This design was run with a modified .lib file in place of the original IHP SG13G2 PDK's. Gate delays, capacitances and power were changed (see the excerpt below), so these are not the results of the original IHP SG13G2. The PDK's .lef, .gds and wire RC files are unchanged.

===== config.mk =====
export PLATFORM = ihp-sg13g2
export DESIGN_NAME = regfile_writeback_queue_flat
export DESIGN_NICKNAME = d
export VERILOG_FILES = /design/src/rtl/regfile_writeback_queue_pkg.sv /design/src/rtl/regfile_writeback_queue_if.sv /design/src/rtl/regfile_writeback_queue_fifo.sv /design/src/rtl/regfile_writeback_queue.sv /design/src/flat_wrapper.sv
export SDC_FILE = /design/constraint.sdc
export NUM_CORES = 1
export LEC_CHECK = 0
export BUFFER_PORTS_ARGS = -buffer_cell sg13g2_buf_2
export CORE_ASPECT_RATIO = 0.7
export CORE_MARGIN = 25
export CORE_UTILIZATION = 50
export DETAILED_ROUTE_END_ITERATION = 6
export GPL_TIMING_DRIVEN = 0
export LIB_FILES = /design/modified/sg13g2_stdcell_typ_1p20V_25C.lib
export PLACE_DENSITY = 0.71
export REMOVE_ABC_BUFFERS = 1
export SYNTH_ARGS = -nofsm -noshare
export SYNTH_HDL_FRONTEND = slang
export SYNTH_SLANG_ARGS = --single-unit

===== constraint.sdc =====
create_clock -name clk -period 1.9 [get_ports clk]
set_input_delay 0.285 -clock clk [delete_from_list [all_inputs] [get_ports clk]]
set_output_delay 0.285 -clock clk [all_outputs]
set_load 0.05 [all_outputs]

===== src/rtl/regfile_writeback_queue_pkg.sv =====
// Shared constants and the pending-write entry type for the register-file
// writeback queue.
package regfile_wb_pkg;
  localparam int WB_AW    = 5;
  localparam int WB_DW    = 32;
  localparam int WB_DEPTH = 4;

  typedef struct packed {
    logic             valid;
    logic [WB_AW-1:0] addr;
    logic [WB_DW-1:0] data;
  } wb_entry_t;
endpackage


===== src/rtl/regfile_writeback_queue_if.sv =====
// Producer, register-file and forwarding signals of the writeback queue.
// master = surrounding pipeline / environment, slave = the queue itself.
interface regfile_writeback_queue_if
  import regfile_wb_pkg::*;
#(
  parameter int AW = WB_AW,
  parameter int DW = WB_DW
);
  logic          alu_valid;
  logic          alu_ready;
  logic [AW-1:0] alu_addr;
  logic [DW-1:0] alu_data;
  logic          mem_valid;
  logic          mem_ready;
  logic [AW-1:0] mem_addr;
  logic [DW-1:0] mem_data;
  logic          rf_hold;
  logic          rf_we;
  logic [AW-1:0] rf_wa;
  logic [DW-1:0] rf_wd;
  logic [AW-1:0] fwd_addr;
  logic          fwd_hit;
  logic [DW-1:0] fwd_data;

  modport master (
    output alu_valid, alu_addr, alu_data, mem_valid, mem_addr, mem_data,
    output rf_hold, fwd_addr,
    input  alu_ready, mem_ready, rf_we, rf_wa, rf_wd, fwd_hit, fwd_data
  );

  modport slave (
    input  alu_valid, alu_addr, alu_data, mem_valid, mem_addr, mem_data,
    input  rf_hold, fwd_addr,
    output alu_ready, mem_ready, rf_we, rf_wa, rf_wd, fwd_hit, fwd_data
  );
endinterface


===== src/rtl/regfile_writeback_queue_fifo.sv =====
// In-order pending-write storage: pointers, occupancy, head presentation and
// a parallel youngest-match search for operand forwarding.
module regfile_wb_fifo
  import regfile_wb_pkg::*;
#(
  parameter int DEPTH = WB_DEPTH
) (
  input  logic                     clk,
  input  logic                     rst_n,
  input  logic                     push,
  input  wb_entry_t                push_ent,
  input  logic                     pop,
  output wb_entry_t                head,
  output logic [$clog2(DEPTH):0]   count,
  input  logic [WB_AW-1:0]         fwd_addr,
  output logic                     fwd_hit,
  output logic [WB_DW-1:0]         fwd_data
);
  localparam int PW = $clog2(DEPTH);

  logic [PW-1:0]    wr_ptr;
  logic [PW-1:0]    rd_ptr;
  logic [DEPTH-1:0] vld;
  logic [WB_AW-1:0] addr_mem [DEPTH];
  logic [WB_DW-1:0] data_mem [DEPTH];
  logic [PW-1:0]    idx;

  // Control state: pointers, occupancy and per-slot valid bits.
  always_ff @(posedge clk or negedge rst_n) begin
    if (!rst_n) begin
      wr_ptr <= '0;
      rd_ptr <= '0;
      count  <= '0;
      vld    <= '0;
    end else begin
      if (push) begin
        vld[wr_ptr] <= 1'b1;
        wr_ptr      <= wr_ptr + 1'b1;
      end
      if (pop) begin
        vld[rd_ptr] <= 1'b0;
        rd_ptr      <= rd_ptr + 1'b1;
      end
      if (push && !pop)
        count <= count + 1'b1;
      else if (pop && !push)
        count <= count - 1'b1;
    end
  end

  always_ff @(posedge clk) begin
    if (push) begin
      addr_mem[wr_ptr] <= push_ent.addr;
      data_mem[wr_ptr] <= push_ent.data;
    end
  end

  always_comb begin
    head.valid = (count != '0);
    head.addr  = head.valid ? addr_mem[rd_ptr] : '0;
    head.data  = head.valid ? data_mem[rd_ptr] : '0;
  end

  // Walk oldest to youngest so the last match wins.
  always_comb begin
    fwd_hit  = 1'b0;
    fwd_data = '0;
    idx      = '0;
    for (int i = 0; i < DEPTH; i++) begin
      idx = rd_ptr + PW'(i);
      if (vld[idx] && (addr_mem[idx] == fwd_addr)) begin
        fwd_hit  = 1'b1;
        fwd_data = data_mem[idx];
      end
    end
  end
endmodule


===== src/rtl/regfile_writeback_queue.sv =====
// Writeback queue top: mem-over-alu arbitration, optional r0 filtering
// (WB_DROP_R0_EN) and register-file write port driven from the FIFO head.
module regfile_writeback_queue
  import regfile_wb_pkg::*;
#(
  parameter int DEPTH = WB_DEPTH,
  parameter int AW    = WB_AW,
  parameter int DW    = WB_DW
) (
  input  logic                   clk,
  input  logic                   rst_n,
  regfile_writeback_queue_if.slave bus,
  output logic [$clog2(DEPTH):0] count
);
  localparam int CW = $clog2(DEPTH) + 1;

  logic          not_full;
  logic          take_mem;
  logic          take_alu;
  logic          push;
  logic          pop;
  logic [AW-1:0] sel_addr;
  logic [DW-1:0] sel_data;
  logic          fwd_r0;
  logic          fifo_hit;
  logic [DW-1:0] fifo_data;
  wb_entry_t     push_ent;
  wb_entry_t     head;

  // Readies look only at occupancy, so a same-cycle pop never opens a full queue.
  always_comb begin
    not_full      = rst_n && (count != CW'(DEPTH));
    bus.mem_ready = not_full;
    bus.alu_ready = not_full && !bus.mem_valid;
    take_mem      = bus.mem_valid && not_full;
    take_alu      = bus.alu_valid && not_full && !bus.mem_valid;
    sel_addr      = take_mem ? bus.mem_addr : bus.alu_addr;
    sel_data      = take_mem ? bus.mem_data : bus.alu_data;
    push          = take_mem || take_alu;
`ifdef WB_DROP_R0_EN
    if (sel_addr == '0)
      push = 1'b0;
`endif
    push_ent.valid = push;
    push_ent.addr  = sel_addr;
    push_ent.data  = sel_data;
  end

`ifdef WB_DROP_R0_EN
  assign fwd_r0 = (bus.fwd_addr == '0);
`else
  assign fwd_r0 = 1'b0;
`endif

  assign pop          = head.valid && !bus.rf_hold;
  assign bus.rf_we    = head.valid;
  assign bus.rf_wa    = head.addr;
  assign bus.rf_wd    = head.data;
  assign bus.fwd_hit  = fifo_hit && !fwd_r0;
  assign bus.fwd_data = bus.fwd_hit ? fifo_data : '0;

  regfile_wb_fifo #(.DEPTH(DEPTH)) u_fifo (
    .clk      (clk),
    .rst_n    (rst_n),
    .push     (push),
    .push_ent (push_ent),
    .pop      (pop),
    .head     (head),
    .count    (count),
    .fwd_addr (bus.fwd_addr),
    .fwd_hit  (fifo_hit),
    .fwd_data (fifo_data)
  );
endmodule


===== src/flat_wrapper.sv =====
// flat-port wrapper written by rule: the top's interface ports become plain ports
module regfile_writeback_queue_flat import regfile_wb_pkg::*;
#(
  parameter int DEPTH = WB_DEPTH,
  parameter int AW    = WB_AW,
  parameter int DW    = WB_DW
)
  (clk, rst_n, count, bus_alu_valid, bus_alu_addr, bus_alu_data, bus_mem_valid, bus_mem_addr, bus_mem_data, bus_rf_hold, bus_fwd_addr, bus_alu_ready, bus_mem_ready, bus_rf_we, bus_rf_wa, bus_rf_wd, bus_fwd_hit, bus_fwd_data);
  regfile_writeback_queue_if #(.AW(AW), .DW(DW)) bus_i ();
  input  logic clk;
  input  logic rst_n;
  output logic [$clog2(DEPTH):0] count;
  input wire logic [$bits(bus_i.alu_valid)-1:0] bus_alu_valid;
  input wire logic [$bits(bus_i.alu_addr)-1:0] bus_alu_addr;
  input wire logic [$bits(bus_i.alu_data)-1:0] bus_alu_data;
  input wire logic [$bits(bus_i.mem_valid)-1:0] bus_mem_valid;
  input wire logic [$bits(bus_i.mem_addr)-1:0] bus_mem_addr;
  input wire logic [$bits(bus_i.mem_data)-1:0] bus_mem_data;
  input wire logic [$bits(bus_i.rf_hold)-1:0] bus_rf_hold;
  input wire logic [$bits(bus_i.fwd_addr)-1:0] bus_fwd_addr;
  output wire logic [$bits(bus_i.alu_ready)-1:0] bus_alu_ready;
  output wire logic [$bits(bus_i.mem_ready)-1:0] bus_mem_ready;
  output wire logic [$bits(bus_i.rf_we)-1:0] bus_rf_we;
  output wire logic [$bits(bus_i.rf_wa)-1:0] bus_rf_wa;
  output wire logic [$bits(bus_i.rf_wd)-1:0] bus_rf_wd;
  output wire logic [$bits(bus_i.fwd_hit)-1:0] bus_fwd_hit;
  output wire logic [$bits(bus_i.fwd_data)-1:0] bus_fwd_data;
  assign bus_i.alu_valid = bus_alu_valid;
  assign bus_i.alu_addr = bus_alu_addr;
  assign bus_i.alu_data = bus_alu_data;
  assign bus_i.mem_valid = bus_mem_valid;
  assign bus_i.mem_addr = bus_mem_addr;
  assign bus_i.mem_data = bus_mem_data;
  assign bus_i.rf_hold = bus_rf_hold;
  assign bus_i.fwd_addr = bus_fwd_addr;
  assign bus_alu_ready = bus_i.alu_ready;
  assign bus_mem_ready = bus_i.mem_ready;
  assign bus_rf_we = bus_i.rf_we;
  assign bus_rf_wa = bus_i.rf_wa;
  assign bus_rf_wd = bus_i.rf_wd;
  assign bus_fwd_hit = bus_i.fwd_hit;
  assign bus_fwd_data = bus_i.fwd_data;
  regfile_writeback_queue #(.DEPTH(DEPTH), .AW(AW), .DW(DW)) u_core (.clk(clk), .rst_n(rst_n), .bus(bus_i), .count(count));
endmodule

===== ihp-sg13g2_excerpts/config.mk =====
# Excerpt of ihp-sg13g2/config.mk
# The design's config.mk overrides what is set with ?=.
export DONT_USE_CELLS += \
sg13g2_lgcp_1 \
sg13g2_sighold \
sg13g2_slgcp_1 \
sg13g2_dfrbp_2
export IO_PLACER_V ?= Metal2
export IO_PLACER_H ?= Metal3
export CORE_MARGIN ?= 17.5
export PLACE_DENSITY ?= 0.65
export MIN_ROUTING_LAYER    ?= Metal2
export MAX_ROUTING_LAYER    ?= Metal5

===== ihp-sg13g2_excerpts/tech.lef =====
# Excerpt of ihp-sg13g2/lef/sg13g2_tech.lef
LAYER Metal2
  TYPE ROUTING ;
  DIRECTION VERTICAL ;
  PITCH 0.48 ;
  WIDTH 0.20 ;
END Metal2
LAYER Metal3
  TYPE ROUTING ;
  DIRECTION HORIZONTAL ;
  PITCH 0.42 ;
  WIDTH 0.20 ;
END Metal3
LAYER Metal4
  TYPE ROUTING ;
  DIRECTION VERTICAL ;
  PITCH 0.48 ;
  WIDTH 0.20 ;
END Metal4
LAYER Metal5
  TYPE ROUTING ;
  DIRECTION HORIZONTAL ;
  PITCH 0.42 ;
  WIDTH 0.20 ;
END Metal5
# Excerpt of ihp-sg13g2/lef/sg13g2_stdcell.lef
SITE CoreSite
  CLASS CORE ;
  SIZE 0.48 BY 3.78 ;
END CoreSite

===== ihp-sg13g2_excerpts/setRC.tcl =====
# Excerpt of ihp-sg13g2/setRC.tcl
# kohm/um and pF/um, for estimates until the routed wires are extracted.
set_layer_rc -layer Metal2 -resistance 2.53519E-03 -capacitance 1.69121E-04
set_layer_rc -layer Metal3 -resistance 1.54329E-03 -capacitance 1.82832E-04
set_layer_rc -layer Metal4 -resistance 6.31424E-04 -capacitance 1.66454E-04
set_layer_rc -layer Metal5 -resistance 6.84051E-04 -capacitance 8.57431E-05
set_wire_rc -signal -resistance 2.07259E-03 -capacitance 1.73072E-04
set_wire_rc -clock -resistance 2.48603E-03 -capacitance 1.44812E-04

===== ihp-sg13g2_excerpts/modified/cells.lib =====
/* modified .lib: these are not the original PDK's values */
/* An excerpt, not the whole library; the values are the modified ones that the flow read. Cells:
   for some kinds of gate, the type with the most total area after synthesis of the first run. It
   also covers part of the worst setup path after layout of the first run. Some of that path's arcs
   have their delay table, with only the index points near the path's slews and loads. Of an arc's
   conditions, only those that set its delay on the path are kept. The other tables are samples, cut
   to their first index points. Everything else is left out. */
/* /design/modified/sg13g2_stdcell_typ_1p20V_25C.lib (modified) */
library (sg13g2_stdcell_typ_1p20V_25C) {
  delay_model : table_lookup;
  capacitive_load_unit (1,pf);
  leakage_power_unit : "1pW";
  time_unit : "1ns";
  voltage_unit : "1V";
  nom_voltage : 1.2;
  power_lut_template (POWER_7x7ds1) {
    variable_1 : input_transition_time;
    variable_2 : total_output_net_capacitance;
  }
  lu_table_template (TIMING_DELAY_7x7ds1) {
    variable_1 : input_net_transition;
    variable_2 : total_output_net_capacitance;
  }
  power_lut_template (passive_POWER_7x1ds1) {
    variable_1 : input_transition_time;
  }
  cell (sg13g2_a21oi_1) {
    area : 9.072;
    cell_leakage_power : 328.549;
    pin (Y) {
      direction : "output";
      function : "!((A1*A2)+B1)";
      internal_power () {
        related_pin : "B1";
        rise_power (POWER_7x7ds1) {
          index_1 ("0.0186, 0.0966");
          index_2 ("0.001, 0.0234, 0.039");
          values ( \
            "0.00143311, 0.00171904, 0.00169266", \
            "0.00139512, 0.00156001, 0.0015907" \
          );
        }
      }
    }
    pin (A1) {
      direction : "input";
      capacitance : 0.00437018;
    }
    pin (A2) {
      direction : "input";
      capacitance : 0.00442176;
    }
    pin (B1) {
      direction : "input";
      capacitance : 0.00417352;
    }
  }
  cell (sg13g2_a221oi_1) {
    area : 14.5152;
    pin (Y) {
      direction : "output";
      function : "!((A1*A2)+(B1*B2)+C1)";
      timing () {
        related_pin : "A1";
        timing_sense : negative_unate;
        timing_type : combinational;
        when : "(A2 * !B1 * !B2 * !C1)";
        cell_fall (TIMING_DELAY_7x7ds1) {
          index_1 ("0.0186, 0.0966");
          index_2 ("0.001, 0.0234, 0.039");
          values ( \
            "0.0389965, 0.115065, 0.164877", \
            "0.0664473, 0.147077, 0.197015" \
          );
        }
      }
    }
    pin (A1) {
      direction : "input";
      capacitance : 0.0043015;
    }
    pin (A2) {
      direction : "input";
      capacitance : 0.00435358;
    }
    pin (B1) {
      direction : "input";
      capacitance : 0.00424057;
    }
    pin (B2) {
      direction : "input";
      capacitance : 0.00437986;
    }
    pin (C1) {
      direction : "input";
      capacitance : 0.00414106;
    }
  }
  cell (sg13g2_and2_1) {
    area : 9.072;
    cell_leakage_power : 269.716;
    pin (X) {
      direction : "output";
      function : "(A*B)";
      timing () {
        related_pin : "A";
        timing_sense : positive_unate;
        timing_type : combinational;
        cell_rise (TIMING_DELAY_7x7ds1) {
          index_1 ("0.0186, 0.0966");
          index_2 ("0.001, 0.0234, 0.039");
          values ( \
            "0.0384525, 0.0783476, 0.103695", \
            "0.0571226, 0.0975821, 0.122886" \
          );
        }
      }
    }
    pin (A) {
      direction : "input";
      capacitance : 0.00259341;
    }
    pin (B) {
      direction : "input";
      capacitance : 0.00258684;
    }
  }
  cell (sg13g2_buf_1) {
    area : 7.2576;
    cell_leakage_power : 161.063;
    pin (X) {
      direction : "output";
      function : "A";
    }
    pin (A) {
      direction : "input";
      capacitance : 0.00228602;
    }
  }
  cell (sg13g2_buf_2) {
    area : 9.072;
    pin (X) {
      direction : "output";
      function : "A";
      timing () {
        related_pin : "A";
        timing_sense : positive_unate;
        timing_type : combinational;
        cell_rise (TIMING_DELAY_7x7ds1) {
          index_1 ("0.174, 0.3294");
          index_2 ("0.001, 0.0468, 0.078");
          values ( \
            "0.0753491, 0.121875, 0.149896", \
            "0.0977869, 0.147019, 0.174584" \
          );
        }
      }
    }
    pin (A) {
      direction : "input";
      capacitance : 0.00264545;
    }
  }
  cell (sg13g2_dfrbpq_1) {
    area : 48.9888;
    cell_leakage_power : 1026.14;
    pin (Q) {
      direction : "output";
      function : "IQ";
    }
    pin (CLK) {
      direction : "input";
      capacitance : 0.00360058;
      internal_power () {
        rise_power (passive_POWER_7x1ds1) {
          index_1 ("0.0186, 0.0966, 0.174");
          values ( \
            "0.010384, 0.0100209, 0.0100457" \
          );
        }
      }
    }
    pin (D) {
      direction : "input";
      capacitance : 0.00184551;
    }
    pin (RESET_B) {
      direction : "input";
      capacitance : 0.00661266;
    }
    ff (IQ,IQN) {
      clear : "RESET_B'";
      clocked_on : "CLK";
      next_state : "D";
    }
  }
  cell (sg13g2_dfrbpq_2) {
    area : 50.8032;
    pin (Q) {
      direction : "output";
      function : "IQ";
      timing () {
        related_pin : "CLK";
        timing_sense : non_unate;
        timing_type : rising_edge;
        cell_rise (TIMING_DELAY_7x7ds1) {
          index_1 ("0.0186, 0.0966");
          index_2 ("0.001, 0.0468, 0.078");
          values ( \
            "0.133983, 0.191396, 0.226243", \
            "0.164022, 0.221428, 0.256249" \
          );
        }
      }
    }
    pin (CLK) {
      direction : "input";
      capacitance : 0.00361278;
    }
    pin (D) {
      direction : "input";
      capacitance : 0.00185026;
    }
    pin (RESET_B) {
      direction : "input";
      capacitance : 0.00666994;
    }
    ff (IQ,IQN) {
      clear : "RESET_B'";
      clocked_on : "CLK";
      next_state : "D";
    }
  }
  cell (sg13g2_inv_1) {
    area : 5.4432;
    cell_leakage_power : 88.2045;
    pin (Y) {
      direction : "output";
      function : "!(A)";
      timing () {
        related_pin : "A";
        timing_sense : negative_unate;
        timing_type : combinational;
        cell_rise (TIMING_DELAY_7x7ds1) {
          index_1 ("0.0186, 0.0966");
          index_2 ("0.001, 0.0234, 0.039");
          values ( \
            "0.0168631, 0.0696155, 0.105072", \
            "0.0326634, 0.104451, 0.14132" \
          );
        }
      }
    }
    pin (A) {
      direction : "input";
      capacitance : 0.00301082;
    }
  }
  cell (sg13g2_mux2_1) {
    area : 18.144;
    cell_leakage_power : 339.948;
    pin (X) {
      direction : "output";
      function : "(!S*A0)+(S*A1)";
      timing () {
        related_pin : "S";
        timing_sense : negative_unate;
        timing_type : combinational;
        when : "(A0 * !A1)";
        cell_fall (TIMING_DELAY_7x7ds1) {
          index_1 ("0.0186, 0.0966");
          index_2 ("0.001, 0.0234");
          values ( \
            "0.113658, 0.167841", \
            "0.141033, 0.195158" \
          );
        }
      }
    }
    pin (A0) {
      direction : "input";
      capacitance : 0.00297519;
    }
    pin (A1) {
      direction : "input";
      capacitance : 0.00308653;
    }
    pin (S) {
      direction : "input";
      capacitance : 0.00540383;
    }
  }
  cell (sg13g2_nand2_1) {
    area : 7.2576;
    cell_leakage_power : 216.926;
    pin (Y) {
      direction : "output";
      function : "!(A*B)";
    }
    pin (A) {
      direction : "input";
      capacitance : 0.00378057;
    }
    pin (B) {
      direction : "input";
      capacitance : 0.00390134;
    }
  }
  cell (sg13g2_nand3_1) {
    area : 9.072;
    pin (Y) {
      direction : "output";
      function : "!(A*B*C)";
      timing () {
        related_pin : "B";
        timing_sense : negative_unate;
        timing_type : combinational;
        cell_fall (TIMING_DELAY_7x7ds1) {
          index_1 ("0.0186, 0.0966");
          index_2 ("0.001, 0.0234");
          values ( \
            "0.0378535, 0.133937", \
            "0.0563036, 0.158376" \
          );
        }
      }
    }
    pin (A) {
      direction : "input";
      capacitance : 0.0037725;
    }
    pin (B) {
      direction : "input";
      capacitance : 0.00394243;
    }
    pin (C) {
      direction : "input";
      capacitance : 0.00390271;
    }
  }
  cell (sg13g2_nor2_1) {
    area : 7.2576;
    cell_leakage_power : 169.993;
    pin (Y) {
      direction : "output";
      function : "!(A+B)";
      timing () {
        related_pin : "A";
        timing_sense : negative_unate;
        timing_type : combinational;
        cell_rise (TIMING_DELAY_7x7ds1) {
          index_1 ("0.0186, 0.0966, 0.174");
          index_2 ("0.001, 0.0234");
          values ( \
            "0.0302025, 0.1245", \
            "0.0472396, 0.146909", \
            "0.056497, 0.166461" \
          );
        }
      }
    }
    pin (A) {
      direction : "input";
      capacitance : 0.0035576;
    }
    pin (B) {
      direction : "input";
      capacitance : 0.0034153;
    }
  }
  cell (sg13g2_o21ai_1) {
    area : 9.072;
    cell_leakage_power : 173.497;
    pin (Y) {
      direction : "output";
      function : "!((A1+A2)*B1)";
      timing () {
        related_pin : "B1";
        timing_sense : negative_unate;
        timing_type : combinational;
        when : "(!A1 * A2)";
        cell_rise (TIMING_DELAY_7x7ds1) {
          index_1 ("0.0186, 0.0966, 0.174");
          index_2 ("0.001, 0.0234");
          values ( \
            "0.0212312, 0.084129", \
            "0.0404935, 0.119277", \
            "0.050635, 0.148595" \
          );
        }
      }
      internal_power () {
        related_pin : "B1";
        rise_power (POWER_7x7ds1) {
          index_1 ("0.0186, 0.0966");
          index_2 ("0.001, 0.0234");
          values ( \
            "0.00086307, 0.0011248", \
            "0.00078491, 0.00100451" \
          );
        }
      }
    }
    pin (A1) {
      direction : "input";
      capacitance : 0.00323669;
    }
    pin (A2) {
      direction : "input";
      capacitance : 0.00320698;
    }
    pin (B1) {
      direction : "input";
      capacitance : 0.00308124;
    }
  }
  cell (sg13g2_or4_1) {
    area : 14.5152;
    cell_leakage_power : 313.996;
    pin (X) {
      direction : "output";
      function : "(A+B+C+D)";
      timing () {
        related_pin : "B";
        timing_sense : positive_unate;
        timing_type : combinational;
        cell_fall (TIMING_DELAY_7x7ds1) {
          index_1 ("0.0186, 0.0966");
          index_2 ("0.001, 0.0234, 0.039");
          values ( \
            "0.143247, 0.211924, 0.244501", \
            "0.164202, 0.233003, 0.265724" \
          );
        }
      }
    }
    pin (A) {
      direction : "input";
      capacitance : 0.00315718;
    }
    pin (B) {
      direction : "input";
      capacitance : 0.00304652;
    }
    pin (C) {
      direction : "input";
      capacitance : 0.00300656;
    }
    pin (D) {
      direction : "input";
      capacitance : 0.00290639;
    }
  }
  cell (sg13g2_tiehi) {
    area : 7.2576;
    cell_leakage_power : 123.1;
    pin (L_HI) {
      direction : "output";
      function : "1";
    }
  }
  cell (sg13g2_xnor2_1) {
    area : 14.5152;
    cell_leakage_power : 389.534;
    pin (Y) {
      direction : "output";
      function : "!(A^B)";
      timing () {
        related_pin : "B";
        timing_sense : non_unate;
        timing_type : combinational;
        cell_rise (TIMING_DELAY_7x7ds1) {
          index_1 ("0.0186, 0.0966");
          index_2 ("0.001, 0.0234, 0.039");
          values ( \
            "0.0278126, 0.106324, 0.159437", \
            "0.0445091, 0.127572, 0.180856" \
          );
        }
      }
    }
    pin (A) {
      direction : "input";
      capacitance : 0.0062964;
    }
    pin (B) {
      direction : "input";
      capacitance : 0.00569891;
    }
  }
}

# results with the modified .lib
**Use of the excerpt's cells after synthesis of the first run**

Cells by type:

| cell | count | area (um^2) |
|---|---|---|
| dfrbpq_1 | 159 | 7789.2 |
| a21oi_1 | 292 | 2649.0 |
| o21ai_1 | 249 | 2258.9 |
| and2_1 | 199 | 1805.3 |
| nand2_1 | 219 | 1589.4 |
| mux2_1 | 49 | 889.1 |
| buf_1 | 100 | 725.8 |
| a221oi_1 | 39 | 566.1 |
| buf_2 | 40 | 362.9 |
| xnor2_1 | 23 | 333.8 |
| nor2_1 | 14 | 101.6 |
| nand3_1 | 8 | 72.6 |
| inv_1 | 8 | 43.5 |
| or4_1 | 2 | 29.0 |
| tiehi | 1 | 7.3 |
| types not in the excerpt (18) | 137 | 1904.9 |
| total | 1539 | 21128.4 |

**Cell delays on the worst setup path of the routed design of the first run**

Extracted parasitics: loads include the wires, and delays are computed at the effective capacitance, not at the whole load.

- Path kind: register -> output
- Launch clock arrival: 0.2230 ns

Arc by arc:

| cell | arc | edges | input wire delay (ns) | slew at the input (ns) | output load (pF) | cell delay (ns) | arrival at the output (ns) |
|---|---|---|---|---|---|---|---|
| dfrbpq_2 | CLK -> Q | rise -> rise | 0.0000 | 0.0182 | 0.0393 | 0.1813 | 0.4044 |
| buf_8 | A -> X | rise -> rise | 0.0010 | 0.0720 | 0.0285 | 0.0591 | 0.4645 |
| buf_16 | A -> X | rise -> rise | 0.0007 | 0.0187 | 0.0327 | 0.0397 | 0.5049 |
| buf_16 | A -> X | rise -> rise | 0.0009 | 0.0140 | 0.0430 | 0.0395 | 0.5453 |
| mux2_1 | S -> X | rise -> fall | 0.0009 | 0.0153 | 0.0131 | 0.1418 | 0.6879 |
| xnor2_1 | B -> Y | fall -> rise | 0.0002 | 0.0523 | 0.0121 | 0.0750 | 0.7630 |
| nand3_1 | B -> Y | rise -> fall | 0.0002 | 0.0757 | 0.0058 | 0.0731 | 0.8363 |
| a221oi_1 | A2 -> Y | fall -> rise | 0.0000 | 0.0532 | 0.0167 | 0.2068 | 1.0432 |
| buf_2 | A -> X | rise -> rise | 0.0004 | 0.2016 | 0.0145 | 0.0931 | 1.1367 |
| buf_4 | A -> X | rise -> rise | 0.0001 | 0.0297 | 0.0293 | 0.0637 | 1.2005 |
| buf_16 | A -> X | rise -> rise | 0.0007 | 0.0287 | 0.0249 | 0.0419 | 1.2432 |
| a221oi_1 | A1 -> Y | rise -> fall | 0.0002 | 0.0131 | 0.0045 | 0.0490 | 1.2923 |
| or4_1 | B -> X | fall -> fall | 0.0000 | 0.0573 | 0.0065 | 0.1704 | 1.4628 |
| o21ai_1 | B1 -> Y | fall -> rise | 0.0001 | 0.0406 | 0.0198 | 0.0829 | 1.5457 |
| buf_4 | A -> X | rise -> rise | 0.0006 | 0.1813 | 0.0539 | 0.1206 | 1.6669 |

- Data arrival time: 1.6680 ns
- Required time: 1.6150 ns
- Setup slack: -0.0530 ns

# results with the modified .lib
==> run summary, run 1 <==
Timing
• post-route minimum period: 1.95 ns
• minimum hold slack: 0.222 ns
• setup repair after global routing missed its margin: yes
• endpoints failing setup: 25
• number of pins with negative max-slew slack in the final report: 0
• worst setup skew after layout: 0.00344 ns
• Max Clk Rate: 512 MHz
• max-slew headroom at the worst pin: 81.5%
• final setup slack of the worst path: -0.0530 ns
• count of final hold-check violations: 0
• Tcrit/Tclk final: 103%
• Least-Margin Pin Slew: 0.463 ns
• max-fanout violation count: 1

Floorplan
• n_taps: 0
• std cell rows: 45
• die width: 296 µm
• area of the core region: 41600 µm²
• IO Pins: 160
• die outline height: 222 µm
• effective utilization at floorplan: 50.7%
• die footprint: 65600 µm²

Clocking
• cell at the root of the clock tree: sg13g2_buf_8
• H-tree lvl count: 5
• clock buffer depth: 3
• clock-pin slew on the worst setup and hold paths: 0.02 ns
• clk sink count: 159
• total clock buffers created by CTS: 49
• worst-skew pair later-pin latency: 0.23 ns
• TritonCTS clock tree: built

Drt
• total vias in the final route: 13100
• wire length per cell: 31.7 µm
• ratio of routed vias to standard cells: 6.56
• remaining routing DRC violations: 0
• total detailed-routing wirelength: 63.2 mm
• number of search-and-repair iterations in the first detailed-routing pass: 5
• Routed Antenna Nets: 0
• number of DRC markers in iteration 0: 1103

Power and ir drop
• combinational cell fraction of total power: 53.3%
• leakage component of the power: 2280 nW
• cell-internal power: 11.9 mW
• net switching power of the design: 10.5 mW
• proportion of total power due to net switching: 46.8%
• clock network fraction of total power: 15.2%
• Pwr per Cell Area: 834 nW/µm²
• peak supply drop: 0.0228 V
• proportion of power drawn by flip-flops and latches: 31.6%

Run status
• status: complete, but fails checks
• violated checks: fanout limit, setup timing

Layout
• Multi-input gate area: 11900 µm²
• count of antenna diodes in the layout: 0
• Finished Cell Area: 26900 µm²
• footprint of the flip-flops and latches: 7790 µm²
• Finished Core Util: 64.6%
• fill cell total of the finished layout: 2134
• most frequent cells in the layout: sg13g2_a21oi_1, sg13g2_o21ai_1, sg13g2_nand2_1, sg13g2_and2_1, sg13g2_buf_1
• P&R area growth vs syn: 27.4%
• most common library cell in the layout ignoring fill and taps: sg13g2_a21oi_1
• Total Nets Final: 2080
• fraction of layout cells with a size suffix above 1: 14.4%

Min path
• Hold Path Class: in2reg
• hold path depth: 3
• capture endpoint of the worst hold path: u_core.u_fifo.rd_ptr[0]$_DFFE_PN0P_
• worst min-delay path startpoint: bus_rf_hold

Setup path
• maximum fanout encountered on the critical timing path: 8
• kind of critical path: reg2out
• critical path endpoint category: output pin
• CP startpoint kind: flop
• Crit path arrival time: 1.67 ns
• minimum setup slack among reg-to-reg paths: 0.23 ns
• r2r endpoint: u_core.u_fifo.data_mem[3][11]$_DFFE_PP_
• launching point of the worst reg2reg path: u_core.u_fifo.count[0]$_DFFE_PN0P_
• data required time of the worst path: 1.62 ns
• Register-to-Register Path Depth: 11

GRT
• antenna violations before repair: 0
• maximum number of pins on one net before global-route repair: 17
• GRT Util Overall: 12.2%
• grt ovf: 0
• wire length of the first global-routing pass: 93.1 mm
• vias in the first global route: 12500

Synth
• count of mapped cells out of synthesis: 1539
• post-synthesis instance area: 21100 µm²
• post-synth cell types: 33
• yosys warns: 1
• mean post-synth cell area: 13.7 µm²
• part of the Yosys area used for sequential elements: 36.9%
• flop and latch count out of synthesis: 159

Placed design
• number of input and output port buffers inserted: 159
• cell area after placement: 23800 µm²
• last weighted congestion value of the routability-driven placer: 0.518
• hpwl dp: 47.7 mm

Job
• MaxCap Viol Count: 0

[synthesized netlist by cell type]
library cell | instances | area [µm²]
sg13g2_nand3b_1 | 31 | 394
sg13g2_mux2_1 | 49 | 889
sg13g2_inv_2 | 2 | 14.5
sg13g2_nand2_1 | 219 | 1590
sg13g2_and4_1 | 1 | 14.5
sg13g2_nand2_2 | 1 | 10.9
sg13g2_buf_8 | 7 | 165
sg13g2_nor2b_2 | 1 | 12.7
sg13g2_nand3_1 | 8 | 72.6
sg13g2_or2_1 | 2 | 18.1
sg13g2_xor2_1 | 12 | 174
sg13g2_buf_2 | 40 | 363
sg13g2_nor3_1 | 7 | 63.5
sg13g2_mux4_1 | 6 | 229
sg13g2_nor2b_1 | 7 | 63.5
sg13g2_nor2_1 | 14 | 102
sg13g2_o21ai_1 | 249 | 2260
sg13g2_inv_1 | 8 | 43.5
sg13g2_nor4_1 | 2 | 21.8
sg13g2_or4_1 | 2 | 29.0
sg13g2_nand4_1 | 1 | 10.9
sg13g2_a22oi_1 | 7 | 75.9
sg13g2_a221oi_1 | 39 | 566
sg13g2_tiehi | 1 | 7.26
sg13g2_a21o_1 | 31 | 394
sg13g2_buf_4 | 11 | 160
sg13g2_dfrbpq_1 | 159 | 7790
sg13g2_nand2b_1 | 6 | 54.4
sg13g2_and2_1 | 199 | 1810
sg13g2_buf_1 | 100 | 726
sg13g2_xnor2_1 | 23 | 334
sg13g2_a21oi_1 | 292 | 2650
sg13g2_a21oi_2 | 2 | 29.0
[power by group through the flow]
stage	clock, mW	sequential, mW	combinational, mW
floorplan	0	7.31	7.07
global placement	0	7.48	8.48
CTS	3.39	7.04	11.7
global route	3.54	7.21	12.9
detailed placement	0	7.04	10.6
finish	3.41	7.08	12.0
[flip-flops by register name, summed over array words and instances, names as in the netlist]
signal / count
u_core.u_fifo.data_mem: 128
u_core.u_fifo.vld: 4
u_core.u_fifo.count: 3
u_core.u_fifo.rd_ptr: 2
u_core.u_fifo.wr_ptr: 2
u_core.u_fifo.addr_mem: 20
[worst max path at each step]
stage	startpoint	endpoint	slack, ns
6_report	u_core.u_fifo.rd_ptr[1]$_DFFE_PN0P_	bus_fwd_data[31]	-0.05
5_1_grt	u_core.u_fifo.rd_ptr[1]$_DFFE_PN0P_	bus_fwd_data[0]	-0.12
4_1_cts	u_core.u_fifo.rd_ptr[1]$_DFFE_PN0P_	bus_fwd_data[2]	-0.04
3_5_place_dp	u_core.u_fifo.rd_ptr[1]$_DFFE_PN0P_	bus_fwd_data[16]	-0.91
3_3_place_gp	u_core.u_fifo.rd_ptr[1]$_DFFE_PN0P_	bus_fwd_data[28]	-5.99
2_1_floorplan	u_core.u_fifo.rd_ptr[1]$_DFFE_PN0P_	bus_fwd_data[0]	-3.19
[through the flow]
step	std cells	setup slack, ns	power (mW)	TNS (ns)
CTS	1986	-0.0403	22.1	-0.369
finish	1995	-0.0530	22.4	-0.454
floorplan	1528	-3.19	14.4	-244.24
detailed placement	1909	-0.908	17.7	-26.71
global placement	1687	-5.99	16.0	-522.98
global route	1995	-0.120	23.6	-2.88
[worst max-delay path, stage by stage (launching register included)]
cell and delay, ns:
sg13g2_dfrbpq_2 0.18, sg13g2_buf_8 0.06, sg13g2_buf_16 0.04, sg13g2_buf_16 0.04
sg13g2_mux2_1 0.14, sg13g2_xnor2_1 0.07, sg13g2_nand3_1 0.07, sg13g2_a221oi_1 0.21
sg13g2_buf_2 0.09, sg13g2_buf_4 0.06, sg13g2_buf_16 0.04, sg13g2_a221oi_1 0.05
sg13g2_or4_1 0.17, sg13g2_o21ai_1 0.08, sg13g2_buf_4 0.12
[cell type report]
| class | count | area share [%] |
|---|---|---|
| tie cells | 148 | 3.99 |
| multi-input cells | 1211 | 44.2 |
| flip-flops and latches | 159 | 29.0 |
| inverters | 10 | 0.216 |
| repair buffers | 417 | 17.0 |
| clock buffers | 50 | 5.64 |
[per-layer routing]
| metal | vias to the layer above | global-route usage [%] | part of all wire, % | wire length [µm] |
|---|---|---|---|---|
| Metal1 | 6259 | - | - | - |
| Metal2 | 5978 | 29.8 | 47 | 29500 |
| Metal3 | 827 | 19.2 | 44 | 27600 |
| Metal4 | 16 | 1.26 | 9.5 | 5980 |
| Metal5 | - | 0 | 0.14 | 88 |
[logic make-up (layout without fill, tap and decap cells)]
group | Yosys count | count (layout) | synth area share, %
AOI/OAI and AO/OA | 620 | 620 | 28.3
xor gates and xnor gates | 35 | 35 | 2.40
buffers and inverters | 168 | 477 | 6.96
DFF | 159 | 159 | 36.9
muxes | 55 | 55 | 5.29
other | 1 | 148 | 0.0343
and+or+nand+nor | 501 | 501 | 20.2
[what timing repair did]
item,in CTS,in global routing
pin swaps,43,41
setup buffers,34,13
gates resized for setup,196,23
hold buffers,0,0
endpoints found under the hold margin,0,0
setup endpoints to repair,36,33
Note: power is estimated with default switching activity, not from simulation.
==> run 2: changes to the inputs <==
SYNTH_HIERARCHICAL = 1   (was default)
# results with the modified .lib
==> run 2 against run 1 <==
Against the previous run:
- the flow still finishes with violations (fanout limit, setup timing)
- fmax fell by 5.4%
- die area down 0.52%
- sequential share of layout area rose by 0.62 points
- sequential power is 5.2% higher
- combinational power decreased by 12%
- critical path type unchanged
- largest cell class unchanged
- largest power group unchanged
==> run summary, run 2 <==
Synth
• post-synthesis instance area: 21000 µm²
• post-synth cell types: 32
• top area cells in the synthesized netlist: sg13g2_dfrbpq_1, sg13g2_mux2_1, sg13g2_a221oi_1
• fraction of the mapped netlist area in compound gates: 7.94%
• count of mapped cells out of synthesis: 1135
• most common cell in the netlist: sg13g2_mux2_1
• Yosys top cell by area: sg13g2_dfrbpq_1
• leading cell types by count after synthesis: sg13g2_mux2_1, sg13g2_dfrbpq_1, sg13g2_buf_1, sg13g2_nand2_1, sg13g2_and2_1
• mux cell area share after synthesis: 31.0%
• share of synthesized cell area in and, or, nand and nor gates: 15.3%
• yosys warns: 5
• xor/xnor cell area share of the yosys netlist: 2.28%
• flop and latch count out of synthesis: 159
• mean post-synth cell area: 18.5 µm²
• main combinational cell family by area after synthesis: multiplexers
• Synth Flop Type: sg13g2_dfrbpq_1
• fraction of synthesized cell area taken by the top area cell type: 37.1%
• part of the Yosys area used for sequential elements: 37.1%

Timing
• count of final hold-check violations: 0
• setup repair after global routing missed its margin: yes
• Tcrit/Tclk final: 109%
• Max Clk Rate: 484 MHz
• worst setup skew after layout: 0.00339 ns
• max-fanout violation count: 1
• Total Neg Setup Slack: -3.67 ns
• final setup slack of the worst path: -0.164 ns
• max-slew headroom at the worst pin: 83.9%
• Least-Margin Pin Slew: 0.403 ns
• post-route minimum period: 2.06 ns
• number of pins with negative max-slew slack in the final report: 0
• endpoints failing setup: 32

Power and ir drop
• peak supply drop: 0.0152 V
• leakage component of the power: 2200 nW
• Pwr per Cell Area: 812 nW/µm²

Floorplan
• die footprint: 65300 µm²
• IO Pins: 160
• die outline height: 221 µm
• area of the core region: 40600 µm²
• die width: 295 µm
• n_taps: 0
• effective utilization at floorplan: 51.7%
• std cell rows: 44

Setup path
• critical-path cell with the highest stage delay: sg13g2_mux4_1
• CP startpoint kind: flop
• max incr delay on CP: 0.18 ns
• maximum fanout encountered on the critical timing path: 8
• Crit path arrival time: 1.78 ns
• critical path endpoint category: output pin
• worst-path cell chain: buf_8 -> buf_16 -> buf_16 -> buf_16 -> mux4_1 -> xnor2_1 -> nand4_1 -> a21o_2 -> buf_8 -> a221oi_1 -> buf_4 -> buf_16 -> buf_16 -> buf_1 -> nand4_1 -> o21ai_1 -> and2_2 -> buf_8
• Most Frequent Cell on Critical Path: sg13g2_buf_16
• data required time of the worst path: 1.62 ns
• Register-to-Register Path Depth: 9
• kind of critical path: reg2out

Drt
• Routed Antenna Nets: 0
• total detailed-routing wirelength: 53.1 mm
• remaining routing DRC violations: 0
• ratio of routed vias to standard cells: 6.40
• total vias in the final route: 10100
• number of DRC markers in iteration 0: 546
• wire length per cell: 33.8 µm
• number of search-and-repair iterations in the first detailed-routing pass: 5

GRT
• grt ovf: 0
• GRT Util Overall: 10.6%
• vias in the first global route: 10400
• maximum number of pins on one net before global-route repair: 17
• wire length of the first global-routing pass: 78.6 mm
• antenna violations before repair: 0

Layout
• P&R area growth vs syn: 25.5%
• most frequent cells in the layout: sg13g2_mux2_1, sg13g2_dfrbpq_1, sg13g2_buf_2, sg13g2_tiehi, sg13g2_buf_1
• register name with the most flops: u_core/u_fifo/data_mem
• flip-flop count of the largest register after layout: 128
• Finished Core Util: 64.8%
• Total Nets Final: 1655
• most common library cell in the layout ignoring fill and taps: sg13g2_mux2_1
• registers with the most flip-flops: u_core/u_fifo/data_mem x128, u_core/u_fifo/addr_mem x20, u_core/u_fifo/vld x4
• count of antenna diodes in the layout: 0
• fraction of layout cells with a size suffix above 1: 19.0%

Min path
• Hold Path Class: in2reg
• hold path depth: 3

Clocking
• H-tree lvl count: 5
• cell at the root of the clock tree: sg13g2_buf_8
• clock-pin slew on the worst setup and hold paths: 0.02 ns
• clock buffer depth: 3
• TritonCTS clock tree: built
• clk sink count: 159
• total clock buffers created by CTS: 49
• # hold bufs at CTS: 0
• worst-skew pair later-pin latency: 0.23 ns

Run status
• status: complete, but fails checks
• violated checks: fanout limit, setup timing

Placed design
• hpwl dp: 40.0 mm
• number of input and output port buffers inserted: 159
• last weighted congestion value of the routability-driven placer: 0.523

Job
• MaxCap Viol Count: 0

==> run 2: changes by cell type in the layout (fill, tap and decap cells not counted), sizes merged, moves of 32 or more <==
cell	previous run	this run
a21oi	294	37
and2	199	67
and3	0	32
buf	467	402
mux2	49	328
nand2	220	69
nand2b	6	63
nand4	1	34
o21ai	249	36
or3	0	33
==> run 2: cell type report <==
class	instances	area, µm²
fillers	1978	14300
multi-input cells	853	11900
flip-flops and latches	159	7790
repair buffers	352	4030
clock buffers	50	1520
tie cells	148	1070
inverters	8	45.4
==> run 2: worst paths after layout <==
path	startpoint	to	slack (ns)
max reg2reg	u_core/u_fifo/count[0]$_DFFE_PN0P_	u_core/u_fifo/data_mem[0][30]$_DFFE_PP_	0.35
min reg2reg	u_core/u_fifo/count[2]$_DFFE_PN0P_	u_core/u_fifo/count[2]$_DFFE_PN0P_	0.24
max	u_core/u_fifo/rd_ptr[1]$_DFFE_PN0P_	bus_fwd_data[13]	-0.16
min in group asynchronous	rst_n	u_core/u_fifo/wr_ptr[1]$_DFFE_PN0P_	0.31
min	bus_rf_hold	u_core/u_fifo/rd_ptr[0]$_DFFE_PN0P_	0.21
max in group asynchronous	rst_n	u_core/u_fifo/count[0]$_DFFE_PN0P_	1.53
==> run 2: cell families after synthesis <==
| group | Yosys count |
|---|---|
| xor+xnor | 33 |
| compound gates | 143 |
| other cells | 1 |
| buf+inv | 122 |
| simple gates | 335 |
| flops | 159 |
| mux | 342 |
==> run 2: what timing repair did <==
| item | in CTS | in global routing |
|---|---|---|
| pin swaps | 19 | 15 |
| setup buffers | 30 | 10 |
| endpoints found under the setup margin | 33 | 37 |
| resized for setup | 155 | 44 |
==> run 2: power by group <==
group          switching [mW]  internal [mW]
Combinational            6.84           3.72
Sequential              0.978           6.47
Clock                    1.30           2.08
==> run 2: stage by stage <==
step	hold slack [ns]	area [µm²]	worst slack, ns	std cells	total power, mW
after CTS	0.189	25900	-0.135	1560	21.1
after detailed placement	0.228	23300	-0.961	1484	17.1
after floorplan	0.220	20800	-4.26	1168	14.2
final	0.213	26300	-0.164	1570	21.4
after global routing	0.196	26300	-0.266	1570	22.5
after global placement	0.228	22200	-6.92	1327	16.2
==> run 2: layer usage <==
metal	GRT usage, %	vias up	routed length [µm]
Metal1	-	5022	-
Metal2	25.3	4758	27400
Metal3	17.7	271	24100
Metal4	0.0598	2	1620
Metal5	0	-	8
==> run 2: critical path: cells and delay by family (launching register included) <==
family / cells / cell delay [ns]
XOR/XNOR: 1 / 0.06
flip-flops: 1 / 0.16
multiplexers: 1 / 0.18
AO/OA/AOI/OAI: 3 / 0.35
AND/OR/NAND/NOR: 3 / 0.27
buffers and inverters: 10 / 0.51
